### config.mk
export PLATFORM = asap7
export DESIGN_NAME = i2c_byte_sequencer
export DESIGN_NICKNAME = d
export VERILOG_FILES = /design/src/rtl/i2c_byte_sequencer.sv
export SDC_FILE = /design/constraint.sdc
export NUM_CORES = 1
export LEC_CHECK = 0
export ABC_AREA = 1
export BUFFER_PORTS_ARGS = -buffer_cell BUFx2_ASAP7_75t_R
export CORE_MARGIN = 2
export CORE_UTILIZATION = 40
export CORNER = WC
export DETAILED_ROUTE_END_ITERATION = 8
export PLACE_DENSITY = 0.65
export SETUP_SLACK_MARGIN = 20.0
export SLEW_MARGIN = 30
export SYNTH_ARGS = -nofsm -noshare
export SYNTH_HDL_FRONTEND = slang
export SYNTH_SLANG_ARGS = --single-unit
### constraint.sdc
# times in ps, capacitances in fF
create_clock -name i_clk -period 370 [get_ports i_clk]
set_clock_uncertainty 15 [all_clocks]
set_input_delay 74 -clock i_clk [delete_from_list [all_inputs] [get_ports i_clk]]
set_output_delay 74 -clock i_clk [all_outputs]
set_load 5 [all_outputs]
### src/rtl/i2c_byte_sequencer.sv
// I2C master byte sequencer: frames one address byte and one data byte (write or read)
// with START/STOP, driven by the SCL timing block's strobes. Optional macro: I2C_ARB_LOST_EN.
`timescale 1ns/1ps

module i2c_byte_sequencer (
  input  logic       i_clk,
  input  logic       i_rst,
  input  logic       i_start,
  input  logic [6:0] i_addr,
  input  logic       i_rw,
  input  logic [7:0] i_wdata,
  input  logic       i_sda,
  input  logic       i_t_HD_STA_done,
  input  logic       i_t_HD_DAT_done,
  input  logic       i_t_VD_DAT_done,
  output logic [4:0] o_cmd_state,
  output logic       o_sda_oe,
  output logic       o_busy,
  output logic       o_done,
  output logic       o_ack_err,
  output logic [7:0] o_rdata
`ifdef I2C_ARB_LOST_EN
  ,
  output logic       o_arb_lost
`endif
);

  typedef enum logic [4:0] {
    CMD_IDLE          = 5'd0,
    CMD_START         = 5'd1,
    CMD_DATA_TRANSFER = 5'd2,
    CMD_RESTART       = 5'd3,
    CMD_STOP          = 5'd4
  } cmd_e;

  typedef enum logic [2:0] {
    S_IDLE, S_START, S_ADDR, S_ADDR_ACK, S_DATA, S_DATA_ACK, S_STOP
  } state_e;

  state_e     r_state, w_state_nxt;
  cmd_e       r_cmd, w_cmd_nxt;
  logic       r_sda_oe, w_sda_oe_nxt;
  logic       r_busy, w_busy_nxt;
  logic       r_done, w_done_nxt;
  logic       r_ack_err, w_ack_err_nxt;
  logic [7:0] r_rdata, w_rdata_nxt;
  logic [2:0] r_bitcnt, w_bitcnt_nxt;
  logic [7:0] r_shreg, w_shreg_nxt;
  logic       r_rw, w_rw_nxt;
  logic [7:0] r_wdata, w_wdata_nxt;
  logic       w_last_bit;
`ifdef I2C_ARB_LOST_EN
  logic       r_arb_lost, w_arb_lost_nxt;
  logic       w_arb_hit;
`endif

  // Next-state and next-output decode; VD_DAT takes priority over a colliding HD_DAT.
  always_comb begin
    w_state_nxt   = r_state;
    w_sda_oe_nxt  = r_sda_oe;
    w_busy_nxt    = r_busy;
    w_done_nxt    = 1'b0;
    w_ack_err_nxt = r_ack_err;
    w_rdata_nxt   = r_rdata;
    w_bitcnt_nxt  = r_bitcnt;
    w_shreg_nxt   = r_shreg;
    w_rw_nxt      = r_rw;
    w_wdata_nxt   = r_wdata;
    w_cmd_nxt     = CMD_IDLE;
    w_last_bit    = (r_bitcnt == 3'd0);
`ifdef I2C_ARB_LOST_EN
    w_arb_lost_nxt = r_arb_lost;
    w_arb_hit      = i_t_VD_DAT_done && !r_sda_oe && !i_sda &&
                     ((r_state == S_ADDR) || ((r_state == S_DATA) && !r_rw));
`endif

    case (r_state)
      S_IDLE: begin
        if (i_start) begin
          w_shreg_nxt   = {i_addr, i_rw};
          w_rw_nxt      = i_rw;
          w_wdata_nxt   = i_wdata;
          w_ack_err_nxt = 1'b0;
          w_busy_nxt    = 1'b1;
          w_sda_oe_nxt  = 1'b1;
          w_bitcnt_nxt  = 3'd7;
          w_state_nxt   = S_START;
`ifdef I2C_ARB_LOST_EN
          w_arb_lost_nxt = 1'b0;
`endif
        end
      end
      S_START: begin
        if (i_t_HD_STA_done) begin
          w_state_nxt  = S_ADDR;
          w_bitcnt_nxt = 3'd7;
        end
      end
      S_ADDR, S_DATA: begin
        if ((r_state == S_DATA) && r_rw) begin
          if (i_t_VD_DAT_done) begin
            w_rdata_nxt = {r_rdata[6:0], i_sda};
            if (w_last_bit) w_state_nxt = S_DATA_ACK;
            else            w_bitcnt_nxt = r_bitcnt - 3'd1;
          end else if (i_t_HD_DAT_done) begin
            w_sda_oe_nxt = 1'b0;
          end
        end else begin
          if (i_t_VD_DAT_done) begin
            if (w_last_bit) w_state_nxt = (r_state == S_ADDR) ? S_ADDR_ACK : S_DATA_ACK;
            else            w_bitcnt_nxt = r_bitcnt - 3'd1;
          end else if (i_t_HD_DAT_done) begin
            w_sda_oe_nxt = ~r_shreg[r_bitcnt];
          end
        end
      end
      S_ADDR_ACK: begin
        if (i_t_VD_DAT_done) begin
          if (i_sda) begin
            w_ack_err_nxt = 1'b1;
            w_state_nxt   = S_STOP;
          end else begin
            w_state_nxt  = S_DATA;
            w_bitcnt_nxt = 3'd7;
            w_shreg_nxt  = r_wdata;
          end
        end else if (i_t_HD_DAT_done) begin
          w_sda_oe_nxt = 1'b0;
        end
      end
      S_DATA_ACK: begin
        // On a read the master leaves SDA released here, i.e. NACKs the single byte.
        if (i_t_VD_DAT_done) begin
          if (!r_rw && i_sda) w_ack_err_nxt = 1'b1;
          w_state_nxt = S_STOP;
        end else if (i_t_HD_DAT_done) begin
          w_sda_oe_nxt = 1'b0;
        end
      end
      S_STOP: begin
        // SDA is only released once it has been pulled low in this SCL low phase.
        if (i_t_VD_DAT_done) begin
          if (r_sda_oe) begin
            w_sda_oe_nxt = 1'b0;
            w_done_nxt   = 1'b1;
            w_busy_nxt   = 1'b0;
            w_state_nxt  = S_IDLE;
          end
        end else if (i_t_HD_DAT_done) begin
          w_sda_oe_nxt = 1'b1;
        end
      end
      default: w_state_nxt = S_IDLE;
    endcase

`ifdef I2C_ARB_LOST_EN
    // Lost arbitration: another master holds SDA low while we release it; abort silently.
    if (w_arb_hit) begin
      w_arb_lost_nxt = 1'b1;
      w_sda_oe_nxt   = 1'b0;
      w_busy_nxt     = 1'b0;
      w_state_nxt    = S_IDLE;
    end
`endif

    case (w_state_nxt)
      S_START:                                  w_cmd_nxt = CMD_START;
      S_ADDR, S_ADDR_ACK, S_DATA, S_DATA_ACK:   w_cmd_nxt = CMD_DATA_TRANSFER;
      S_STOP:                                   w_cmd_nxt = CMD_STOP;
      default:                                  w_cmd_nxt = CMD_IDLE;
    endcase
  end

  always_ff @(posedge i_clk or posedge i_rst) begin
    if (i_rst) begin
      r_state   <= S_IDLE;
      r_cmd     <= CMD_IDLE;
      r_sda_oe  <= 1'b0;
      r_busy    <= 1'b0;
      r_done    <= 1'b0;
      r_ack_err <= 1'b0;
      r_rdata   <= 8'd0;
      r_bitcnt  <= 3'd7;
      r_shreg   <= 8'd0;
      r_rw      <= 1'b0;
      r_wdata   <= 8'd0;
`ifdef I2C_ARB_LOST_EN
      r_arb_lost <= 1'b0;
`endif
    end else begin
      r_state   <= w_state_nxt;
      r_cmd     <= w_cmd_nxt;
      r_sda_oe  <= w_sda_oe_nxt;
      r_busy    <= w_busy_nxt;
      r_done    <= w_done_nxt;
      r_ack_err <= w_ack_err_nxt;
      r_rdata   <= w_rdata_nxt;
      r_bitcnt  <= w_bitcnt_nxt;
      r_shreg   <= w_shreg_nxt;
      r_rw      <= w_rw_nxt;
      r_wdata   <= w_wdata_nxt;
`ifdef I2C_ARB_LOST_EN
      r_arb_lost <= w_arb_lost_nxt;
`endif
    end
  end

  assign o_cmd_state = r_cmd;
  assign o_sda_oe    = r_sda_oe;
  assign o_busy      = r_busy;
  assign o_done      = r_done;
  assign o_ack_err   = r_ack_err;
  assign o_rdata     = r_rdata;
`ifdef I2C_ARB_LOST_EN
  assign o_arb_lost  = r_arb_lost;
`endif

endmodule

## Yosys cells after proc, flatten, opt, wreduce, memory -nomap -nowiden

Index checks and enable logic that the tools add are counted.

| cells by class | value |
|---|---|
| add/sub/neg operators | 1 |
| order comparisons | 1 |
| equality and inequality tests | 26 |
| mux-type cells | 49 |
| bitwise gates (word level) | 1 |
| reductions and logical operators | 20 |

Operators by type and width:

| kind | count |
|---|---|
| $mux W3 | 18 |
| $mux W8 | 3 |
| $ne A2 B2 Y1 const B | 11 |
| $mux W1 | 19 |
| $eq A3 B3 Y1 const B | 6 |
| $pmux W3 S6 | 1 |
| $pmux W8 S2 | 1 |
| $eq A3 B2 Y1 const B | 4 |
| $pmux W3 S4 | 1 |
| $ne A3 B3 Y1 const B | 3 |
| $pmux W3 S3 | 1 |
| $reduce_and A4 Y1 | 2 |
| $reduce_bool A4 Y1 | 2 |
| $reduce_and A7 Y1 | 1 |
| $eq A3 B1 Y1 const B | 2 |
| $logic_not A3 Y1 | 2 |
| $reduce_and A6 Y1 | 1 |
| $reduce_and A5 Y1 | 1 |
| $lt A3 B4 Y1 const B | 1 |
| $pmux W1 S4 | 1 |
| $reduce_bool A2 Y1 | 2 |
| $reduce_or A2 Y1 | 2 |
| $reduce_or A4 Y1 | 1 |
| $bmux W1 S3 | 1 |
| 10 further kinds | 11 |

| storage, ports and cells | value |
|---|---|
| flip-flop bits (word level) | 40 |
| input port bits | 23 |
| word-level logic and storage cells | 109 |

## Depth between registers and ports, before layout

Gate-level depths: netlist of run 1.

| depth | value |
|---|---|
| depth after elaboration | 9 |
| depth in mapped cells | 9 |
| depth with buffers taken out | 8 |

## Least setup slack after synthesis of run 1

Ideal clock, no wire load.

| timing path | value |
|---|---|
| path type | register -> register |
| start point | reg r_state[0] |
| end point | reg r_shreg[0] |
| library setup time | 38.8 ps |
| data arrival time | 352.1 ps |
| data required time | 316.2 ps |
| path slack | -35.9 ps |
| stages on the path, launching flop included | 10 |
| path buffers | 3 |
| cells stage by stage | DFFASRHQNx1 > BUFx12f > NAND3x2 > NOR2x2 > INVx2 > AND3x1 > BUFx6f > BUFx12f > NAND2x2 > OAI21x1 |

| between the ends | value |
|---|---|
| cells in the longest elaborated chain, start to end | 3 |
| elaborated cells on any way between the ends | 8 |
| those cells by class | eq/ne: 4; mux: 1; reduce/logical: 3 |

RTL lines:

| item | line | text |
|---|---|---|
| start, declared | 40 | `state_e r_state, w_state_nxt;` |
| start signal, assigned | 191 | `r_state <= w_state_nxt;` |
| $eq A3 B2 Y1 / $logic_not A3 Y1 (equally long branches) | 77 | `case (r_state)` |
| $ne A2 B2 Y1 (no line) / $reduce_bool A2 Y1 (equally long branches) | n/a |  |
| $reduce_and A4 Y1 (no line) | n/a |  |
| end signal, assigned | 199 | `r_shreg <= w_shreg_nxt;` |
| end, declared | 48 | `logic [7:0] r_shreg, w_shreg_nxt;` |

Several ways; a longest one is shown, not always the timed one.
A chain may end at the register's enable or synchronous reset.

## Final worst setup path of run 1

| timing path | value |
|---|---|
| start point | reg r_state[0] |
| end point | reg r_shreg[7] |

Same word-level chain as after synthesis.

==> results of run 1 <==
==> stage by stage <==
step           setup slack [ps]  cell area (um2)
2_1_floorplan             -35.9             37.7
4_1_cts                   -15.6             48.6
6_report                  -15.7             50.2
3_5_place_dp              -26.4             44.0
3_3_place_gp              -23.1             44.0
5_1_grt                   -31.1             50.2
==> metal layers <==
metal | part of all wire [%] | global-route usage (%) | vias up
M1 | - | - | 1057
M2 | 39 | 10.8 | 1421
M3 | 49 | 9.30 | 104
M4 | 8.4 | 1.92 | 23
M5 | 4.0 | 1.70 | 0
M6 | 0 | 0 | 0
M7 | 0 | 0 | -
==> cell families after synthesis <==
family / count (synthesis) / share of synthesized area, %
flip-flops: 38 / 40.0
AO/OA/AOI/OAI: 71 / 20.9
XOR/XNOR: 2 / 0.891
other: 2 / 0.243
AND/OR/NAND/NOR: 93 / 26.9
buffers and inverters: 52 / 11.0
==> final cells by class <==
type / count / area (um2) / area share [%]
Clock buffer: 6 / 0.539 / 1.07
Clock inverter: 2 / 0.146 / 0.290
Inverter: 38 / 2.03 / 4.03
Multi-Input combinational cell: 166 / 19.3 / 38.4
Sequential cell: 38 / 14.4 / 28.7
Tap cell: 68 / 1.98 / 3.95
Tie cell: 40 / 1.75 / 3.48
Timing Repair Buffer: 115 / 10.1 / 20.1
==> registers in the layout (all words and copies together) (netlist names) <==
signal       cells
r_wdata          8
r_bitcnt         3
o_sda_oe         1
r_rw             1
o_cmd_state      3
o_done           1
o_busy           1
o_ack_err        1
r_state          3
o_rdata          8
r_shreg          8
==> worst paths after layout <==
kind | from | depth (start not counted) | endpoint | slack (ps)
max | r_state[0] | 8 | r_shreg[7] | -16
min | i_rst | 2 | r_wdata[0] | 2
max reg2reg | r_state[0] | 8 | r_shreg[7] | -16
min reg2reg | r_shreg[7] | 1 | r_shreg[7] | 66
max in group asynchronous | i_rst | 3 | o_sda_oe | 224
min in group i_clk | i_wdata[4] | 3 | r_wdata[4] | 24
==> worst max-delay path: stages (launching register included) <==
cell         delay, ps
DFFASRHQNx1        111
BUFx6f              43
INVx6               19
NAND2x1             21
AOI21x1             28
AND3x4              50
BUFx12f             32
NAND2x1             18
OAI21x1             13
==> synthesized netlist by cell type <==
cell type and instances:
BUFx12f 5, NAND3x1 7, NOR2x1 34, TIEHIx1 1, NOR2x2 2, NAND2x2 3, DFFASRHQNx1 38, AO21x1 28
INVx8 1, AOI22x1 2, NAND2x1 25, NAND3x2 3, TIELOx1 1, INVx1 32, XOR2x2 2, AND3x1 4
INVx2 3, AND2x2 11, INVx3 1, AO21x2 3, AOI211x1 1, OR3x1 2, INVx5 1, BUFx6f 1
OA21x2 1, NOR3x1 2, AOI21x1 11, BUFx2 6, BUFx3 2, OAI21x1 25
==> cells in the final DEF, fill, tap and decap left out <==
cell / synthesis / layout
OA21x2: 1 / 1
INVx3: 1 / 2
BUFx4f: 0 / 1
TIELOx1: 1 / 2
INVx4: 0 / 1
INVx2: 3 / 10
BUFx6f: 1 / 13
AOI211x1: 1 / 1
INVx8: 1 / 1
BUFx3: 2 / 25
AO21x2: 3 / 3
NAND3x2: 3 / 6
NOR2x1: 34 / 24
NAND2x1: 25 / 18
NAND3x1: 7 / 4
AND2x4: 0 / 4
BUFx12f: 5 / 2
XOR2x2: 2 / 2
BUFx2: 6 / 79
OR3x1: 2 / 2
INVx6: 0 / 1
NOR2x2: 2 / 12
AND2x2: 11 / 7
NOR3x1: 2 / 2
AND3x1: 4 / 3
INVx1: 32 / 25
AOI22x1: 2 / 2
NAND2x2: 3 / 10
BUFx8: 0 / 1
DFFASRHQNx1: 38 / 38
AND3x4: 0 / 1
AOI21x1: 11 / 11
OAI21x1: 25 / 25
TIEHIx1: 1 / 38
AO21x1: 28 / 28
==> what timing repair did <==
item / in CTS / in global routing
setup buffers: 17 / 10
hold buffers: 9 / 0
endpoints found under the hold margin: 9 / 0
pin swaps: 19 / 6
resized for setup: 42 / 19
setup endpoints to repair: 45 / 46
gates cloned: 2 / 0
==> power by group <==
part / leakage, nW / switching [mW] / internal (mW)
registers: 84.6 / 0.0334 / 0.147
clock network: 10.1 / 0.0328 / 0.0199
logic: 451 / 0.252 / 0.228
total: 546 / 0.319 / 0.395
==> results.md, run 1 <==
- Post-Layout Cell Count: 473
- Number of I/O port buffers: 37
- Largest net degree at the start of global routing: 22
- M4 wire length: 58 um
- Period utilization: 104%
- Slew Limit Headroom: 51.7%
- Drt initial violations: 48
- Cell area after synthesis: 36.0 um2
- Crit path time final: 386 ps
- Tot Pwr: 714 uW
- Hpwl dp: 528 um
- Dpl cells: 427
- Initial Utilization: 41.7%
- Worst Path Arrival: 421 ps
- Nets: 427
- Fill cell count: 484
- TritonCTS clock tree: done
- Total number of vias: 2605
- FF+latch count, synth: 38
- Maximum vdd drop: 3870 uV
- Crit Path Class: reg -> reg
- GR Overflow Total: 0
- Antenna Violating Nets Remaining: 0
- Die height: 13.5 um
- FP Rows: 34
- Global-route wire length before repair: 1170 um
- Critical path peak fanout: 8
- Critical Path RT: 405 ps
- Syn Area/Cell: 0.140 um2
- WL/cell: 1.47 um
- GRT Total Usage: 4.86%
- TNS Setup: -260 ps
- Max clock buf depth: 2
- Final setup violation count: 23
- DRT Pass-1 Iters: 2
- Final wirelength: 694 um
- Util after Layout: 58.2%
- Top Ports: 40
- Unrepaired setup endpoints after global routing: yes
- P per Cell Area: 14200 mW/mm2
- Share of cells above drive strength 1: 44.9%
- Worst-Margin Slew: 154 ps
- Via density: 5.51
- Critical Path Start Type: flop
- Worst skew pair latency: 80 ps
- Hold Fails Final Rpt: 0
- N_diodes: 0
- Core area: 86.3 um2
- Cts bufs inserted: 5
- Ys Warns: 1
- Final critical-path setup slack: -15.7 ps
- Sequential area share after synthesis: 40.0%
- Htree depth: 2
- Area growth, synth to finish: 39.6%
- Violated checks: negative setup slack
- CTS Sinks: 38
- Synth Instances: 258
- Die W: 13.5 um
- Number of max-cap violations: 0
- Most area-hungry cell type in the Yosys netlist: DFFASRHQNx1
- Minimum hold slack: 2.18 ps
- Vias in the first global route: 2498
- CP endpoint kind: flop
- Die area: 182 um2
- Leak: 546 nW
- DRC errors left: 0
- Type of the worst min-delay path: in -> async
- Fmax: 2590 MHz
- Outcome: complete, but fails checks
- Clock Root Buffer: BUFx2
- Pins Over Slew Limit: 0
- Routed M3 length: 339 um
- Post-synth top area share: 40.0%
- Clk slew on worst S/H paths: 57 ps
- Routability cong.: 0.565
- Synth unique cells: 30
- Synth top area cells: DFFASRHQNx1, NOR2x1, OAI21x1
- WL M2: 268 um
Power figures use the tool's default switching activity.
==> run 2: changes to the inputs <==
--- a/config.mk
+++ b/config.mk
@@ -7,5 +7,5 @@
 export LEC_CHECK = 0
 export ABC_AREA = 1
-export BUFFER_PORTS_ARGS = -buffer_cell BUFx2_ASAP7_75t_R
+export BUFFER_PORTS_ARGS = -buffer_cell BUFx4_ASAP7_75t_R
 export CORE_MARGIN = 2
 export CORE_UTILIZATION = 40
@@ -13,4 +13,5 @@
 export DETAILED_ROUTE_END_ITERATION = 8
 export PLACE_DENSITY = 0.65
+export RECOVER_POWER = 25
 export SETUP_SLACK_MARGIN = 20.0
 export SLEW_MARGIN = 30
--- a/constraint.sdc
+++ b/constraint.sdc
@@ -4,3 +4,3 @@
 set_input_delay 74 -clock i_clk [delete_from_list [all_inputs] [get_ports i_clk]]
 set_output_delay 74 -clock i_clk [all_outputs]
-set_load 5 [all_outputs]
+set_load 1 [all_outputs]
==> run 2 against run 1 <==
  * The run still ends with negative setup slack unresolved
  * Via count shrank 0.42%
  * Clock-buffer cell count is the same
  * Critical path depth is the same
  * Sequential share of layout area shrank 0.39 points
  * Maximum frequency shrank 4.7%
  * Register-to-register slack lost 19 ps
  * Wire length grew 3.5%
  * Critical endpoint is now r_shreg[2]
  * Combinational power grew 1%
  * Global-route usage shrank 0.14 points
  * Cell area grew 1.4%
  * First-iteration DRC count shrank 15%
  * Core utilization grew 0.79 points
==> results.md, run 2 (synthesized netlist as in run 1, its figures left out) <==
- Dpl cells: 424 (-0.70%)
- Maximum vdd drop: 4830 uV (+25%)
- CP endpoint kind: flop
- Max clock buf depth: 2 (unchanged)
- FP Rows: 34 (unchanged)
- Final wirelength: 718 um (+3.5%)
- Htree depth: 2 (unchanged)
- Post-Place Worst Slack: -27.2 ps (-0.821 ps)
- Worst Path Arrival: 440 ps (+19 ps)
- Period utilization: 109% (+5.2 points)
- Vias in the first global route: 2348 (-6.0%)
- Pins Over Slew Limit: 0 (unchanged)
- Die area: 182 um2 (unchanged)
- Post-Layout Cell Count: 465 (-1.7%)
- Reg2Reg Launch Point: r_state[1]
- Critical Path Start Type: flop
- Die W: 13.5 um (unchanged)
- Type of the worst min-delay path: in -> reg
- Fmax: 2470 MHz (-4.7%)
- Drt initial violations: 41 (-15%)
- Global-route wire length before repair: 1130 um (-3.7%)
- Fill cell count: 453 (-6.4%)
- Clock Root Buffer: BUFx2
- Core area: 86.3 um2 (unchanged)
- Most common cell after layout, fill and taps aside: BUFx2
- DRC errors left: 0 (unchanged)
- TritonCTS clock tree: done
- Cts bufs inserted: 5 (unchanged)
- Via density: 5.58 (+1.3%)
- WL/cell: 1.54 um (+5.2%)
- Leak: 583 nW (+6.8%)
- Top Ports: 40 (unchanged)
- Final setup violation count: 34 (+48%)
- Minimum hold slack: 10.2 ps (+8.00 ps)
- Share of cells above drive strength 1: 41.1% (-3.9 points)
- Worst-Margin Slew: 313 ps (+158 ps)
- Total number of vias: 2594 (-0.42%)
- Crit Path Class: reg -> reg
- Clk slew on worst S/H paths: 59 ps (+2 ps)
- Critical Path RT: 405 ps (about the same)
- GR Overflow Total: 0 (unchanged)
- Most frequent cells in the layout: BUFx2, DFFASRHQNx1, TIEHIx1
- Die height: 13.5 um (unchanged)
- Final critical-path setup slack: -34.9 ps (-19.1 ps)
- Hpwl dp: 514 um (-2.7%)
- Largest net degree at the start of global routing: 23 (+4.5%)
- N_diodes: 0 (unchanged)
- Worst skew pair latency: 81 ps (about the same)
- Worst hold start: i_wdata[3]
- Crit. Startpoint: r_state[1]
- Number of max-cap violations: 0 (unchanged)
- Crit path time final: 405 ps (+19.1 ps)
- Unrepaired setup endpoints after global routing: yes
- Slew Limit Headroom: 2.30% (-49 points)
- Hold-fix buffers, CTS: 0 (-9)
- Violated checks: negative setup slack
- Critical path peak fanout: 7 (-1)
- Hold Fails Final Rpt: 0 (unchanged)
- P per Cell Area: 14100 mW/mm2 (-0.74%)
- CTS Sinks: 38 (unchanged)
- GRT Total Usage: 4.72% (-0.14 points)
- DRT Pass-1 Iters: 2 (unchanged)
- Number of I/O port buffers: 37 (unchanged)
- Initial Utilization: 41.7% (unchanged)
- Util after Layout: 59.0% (+0.79 points)
- Outcome: complete, but fails checks
- Nets: 419 (-1.9%)
- Area growth, synth to finish: 41.5%
- TNS Setup: -850 ps (-590 ps)
- Routability cong.: 0.547 (-3.1%)
- Antenna Violating Nets Remaining: 0 (unchanged)
==> run 2: cell count changes in the layout (fill, tap and decap cells not counted), sizes merged <==
cell  delta
BUF      -8
==> run 2: per-stage QoR <==
stage	cell area, um2	total power, mW
after floorplan	37.7	0.494
after global placement	44.9	0.563
after detailed placement	44.9	0.566
after CTS	48.9	0.678
after global routing	50.9	0.748
final	50.9	0.719
==> run 2: layer usage <==
metal,GRT usage (%),wire (um),vias to the layer above
M1,-,-,1041
M2,10.8,288,1439
M7,0,0,-
M4,1.79,52,24
M3,8.60,339,90
M5,2.04,38,0
M6,0,0,0
==> run 2: timing repair <==
| action | in CTS | in global routing |
|---|---|---|
| setup buffers | 14 | 16 |
| endpoints found under the setup margin | 37 | 44 |
| hold endpoints to repair | 0 | 0 |
| pin swaps | 20 | 7 |
| gates resized for setup | 39 | 15 |
| cloned | 3 | 0 |
==> run 2: final cells by class <==
cell class / count / area, um2 / area share (%)
multi-input cells: 166 / 19.0 / 37.4
flip-flops and latches: 38 / 14.4 / 28.3
repair buffers: 107 / 11.1 / 21.8
well taps: 68 / 1.98 / 3.89
inverters: 38 / 1.95 / 3.84
tie cells: 40 / 1.75 / 3.44
clock buffers: 6 / 0.539 / 1.06
clock inverters: 2 / 0.146 / 0.286
==> run 2: worst max-delay path: stages, from the launching register on <==
cell,delay [ps]
DFFASRHQNx1,122
BUFx6f,48
NAND3x2,37
NOR2x2,27
INVx2,16
AND3x4,45
BUFx12f,32
NAND2x1,17
OAI21x1,12
==> run 2: report_power, final <==
part	total, mW	switching [mW]	internal, mW
registers	0.177	0.0302	0.147
clock network	0.0532	0.0334	0.0199
logic	0.488	0.236	0.251
total	0.719	0.300	0.418
==> run 2: final timing paths <==
kind,cells past startpoint,to,slack [ps]
worst min register to register,1,o_busy,66
min in group asynchronous,2,r_shreg[6],62
max in group asynchronous,3,o_rdata[7],129
worst max register to register,8,r_shreg[2],-35
worst min-delay path,2,r_wdata[3],10
worst max-delay path,8,r_shreg[2],-35
==> run 3: changes to the inputs <==
CELL_PAD_IN_SITES_DETAIL_PLACEMENT = 1   (was default)
CELL_PAD_IN_SITES_GLOBAL_PLACEMENT = 1   (was default)
PLACE_DENSITY = 0.77   (was 0.65)
SLEW_MARGIN = 40   (was 30)
==> run 3 against run 2 <==
  * The flow still finishes with violations (negative setup slack)
  * Register-to-register slack better by 12 ps
  * Setup slack gained 12 ps
  * Non-clock buffer count shrank 3
  * Combinational power shrank 2%
  * Flip-flop and latch count stayed put
  * Cell area is 0.52% lower
  * Sequential power is 2% higher
  * Critical path depth stayed put
  * Hold slack got worse by 3.1 ps
  * First-iteration DRC count increased by 4.9%
  * Sequential share of layout area increased by 0.15 points
  * Critical path type unchanged
==> results.md, run 3 (synthesized netlist as in run 1, its figures left out) <==
- Worst Path Arrival: 430 ps (-10 ps)
- Clk slew on worst S/H paths: 62 ps (+3 ps)
- Outcome: complete, but fails checks
- Global-route wire length before repair: 1270 um (+12%)
- DRT Pass-1 Iters: 3 (+1)
- Cell Int Power: 403 uW (-3.7%)
- Worst-Margin Slew: 116 ps (-197 ps)
- Total number of vias: 2671 (+3.0%)
- Max clock buf depth: 2 (unchanged)
- M4 wire length: 62 um (+19%)
- Util after Layout: 58.7% (-0.30 points)
- Via density: 5.78 (+3.6%)
- CTS Sinks: 38 (unchanged)
- GRT Total Usage: 5.35% (+0.64 points)
- Pins Over Slew Limit: 0 (unchanged)
- Largest net degree at the start of global routing: 23 (unchanged)
- Final wirelength: 813 um (+13%)
- N_diodes: 0 (unchanged)
- DRC errors left: 0 (unchanged)
- Slew Limit Headroom: 63.8% (+61 points)
- TritonCTS clock tree: done
- Combinational power share: 67.6% (-0.3 points)
- Critical-path top delay cell: DFFASRHQNx1
- Critical Path, Cell by Cell: BUFx3 > INVx4 > NAND3x2 > AO21x2 > AND3x4 > BUFx12f > BUFx12f > OAI21x1
- Vias in the first global route: 2656 (+13%)
- Maximum vdd drop: 4200 uV (-13%)
- Share of cells above drive strength 1: 42.6% (+1.6 points)
- Area after DPL: 44.7 um2 (-0.39%)
- Routability cong.: 0.558 (+2.0%)
- Final Cell Area: 50.7 um2 (-0.52%)
- Htree depth: 2 (unchanged)
- WL M2: 309 um (+7.3%)
- Sw Share: 43.2% (+1.5 points)
- Sequential share of power: 25.5% (+0.9 points)
- NetSw: 307 uW (+2.4%)
- Violated checks: negative setup slack
- Drt initial violations: 43 (+4.9%)
- CP endpoint kind: flop
- Clock Root Buffer: BUFx2
- Core area: 86.3 um2 (unchanged)
- Crit Path Class: reg -> reg
- Final setup violation count: 34 (unchanged)
- Die W: 13.5 um (unchanged)
- GR Overflow Total: 0 (unchanged)
- Fmax: 2550 MHz (+3.0%)
- FP Rows: 34 (unchanged)
- WL/cell: 1.76 um (+14%)
- Antenna Violating Nets Remaining: 0 (unchanged)
- Final critical-path setup slack: -22.9 ps (+11.9 ps)
- Most frequent cells in the layout: BUFx2, DFFASRHQNx1, TIEHIx1
- Worst skew pair latency: 83 ps (+2 ps)
- Most common cell after layout, fill and taps aside: BUFx2
- Number of I/O port buffers: 37 (unchanged)
- Die area: 182 um2 (unchanged)
- Fill cell count: 615 (+36%)
- Buf/Inv on CP: 4 (+1)
- Crit path time final: 393 ps (-11.9 ps)
- Type of the worst min-delay path: in -> reg
- Leak: 573 nW (-1.8%)
- Routed M3 length: 417 um (+23%)
- Period utilization: 106% (-3.2 points)
- Critical Path Start Type: flop
- Nets: 416 (-0.72%)
- Number of max-cap violations: 0 (unchanged)
- Initial Utilization: 41.7% (unchanged)
- Top Ports: 40 (unchanged)
- Top cell by count, worst path: BUFx12f
- Critical path peak fanout: 7 (unchanged)
- P per Cell Area: 14000 mW/mm2 (-0.63%)
- Clock share of power: 6.9% (-0.5 points)
- CP max stage delay: 111 ps (-11 ps)
- Hold Fails Final Rpt: 0 (unchanged)
- Hpwl dp: 572 um (+11%)
- Delay-heaviest family, CP: buffers and inverters
- Die height: 13.5 um (unchanged)
- Cts bufs inserted: 5 (unchanged)
- Unrepaired setup endpoints after global routing: yes
- Area growth, synth to finish: 40.7%
- Critical Path RT: 407 ps (about the same)
run 3: worst register-to-register path, stage by stage, from the launching register on:
cell	delay, ps
DFFASRHQNx1	111
BUFx3	42
INVx4	16
NAND3x2	17
AO21x2	43
AND3x4	43
BUFx12f	33
BUFx12f	28
OAI21x1	16
run 3: routing by layer:
layer	track usage [%]	share of wire, %
M2	11.1	38
M3	11.0	51
M4	2.36	7.6
M5	1.54	3.0
M6	0	0
M7	0	0
run 3: per-stage QoR:
stage               TNS (ps)  setup slack [ps]  hold WS (ps)  cells  total power, mW
detailed placement      -896             -42.3          67.6    423            0.569
global placement        -647             -32.8          67.1    423            0.562
CTS                     -330             -23.5          6.02    451            0.695
global route            -806             -31.4        -0.398    462            0.742
finish                  -432             -22.9          7.04    462            0.710
floorplan               -268             -35.9          62.7    296            0.494
run 3: cell type report:
class                      instances  area, um2  share of cell area (%)
inverter                          38       1.97                    3.88
sequential                        38       14.4                    28.4
tap                               68       1.98                    3.91
timing repair buffer             104       10.7                    21.2
tie                               40       1.75                    3.45
clock buffer                       6      0.437                   0.863
multi-input combinational        166       19.2                    38.0
clock inverter                     2      0.160                   0.317
run 3: final timing paths:
check,from,to,depth (start not counted),slack [ps]
worst min register to register,r_shreg[7],r_shreg[7],1,67
min in group asynchronous,i_rst,o_cmd_state[0],3,31
worst max-delay path,r_state[1],r_shreg[3],8,-23
worst max register to register,r_state[1],r_shreg[3],8,-23
worst min-delay path,i_wdata[6],r_wdata[6],2,7
max in group asynchronous,i_rst,o_done,4,180
run 3: what timing repair did:
item	4_1_cts	5_1_grt
pin swaps	13	8
hold endpoints to repair	5	0
gates resized for setup	39	18
setup endpoints to repair	46	46
hold buffers	1	0
cloned	3	0
setup buffers	16	12
run 3: power groups by stage:
stage | Sequential (mW) | Combinational [mW] | Clock [mW]
2_1_floorplan | 0.178 | 0.317 | 0
3_3_place_gp | 0.182 | 0.380 | 0
3_5_place_dp | 0.182 | 0.386 | 0
4_1_cts | 0.180 | 0.466 | 0.0496
5_1_grt | 0.184 | 0.504 | 0.0528
6_report | 0.181 | 0.480 | 0.0488
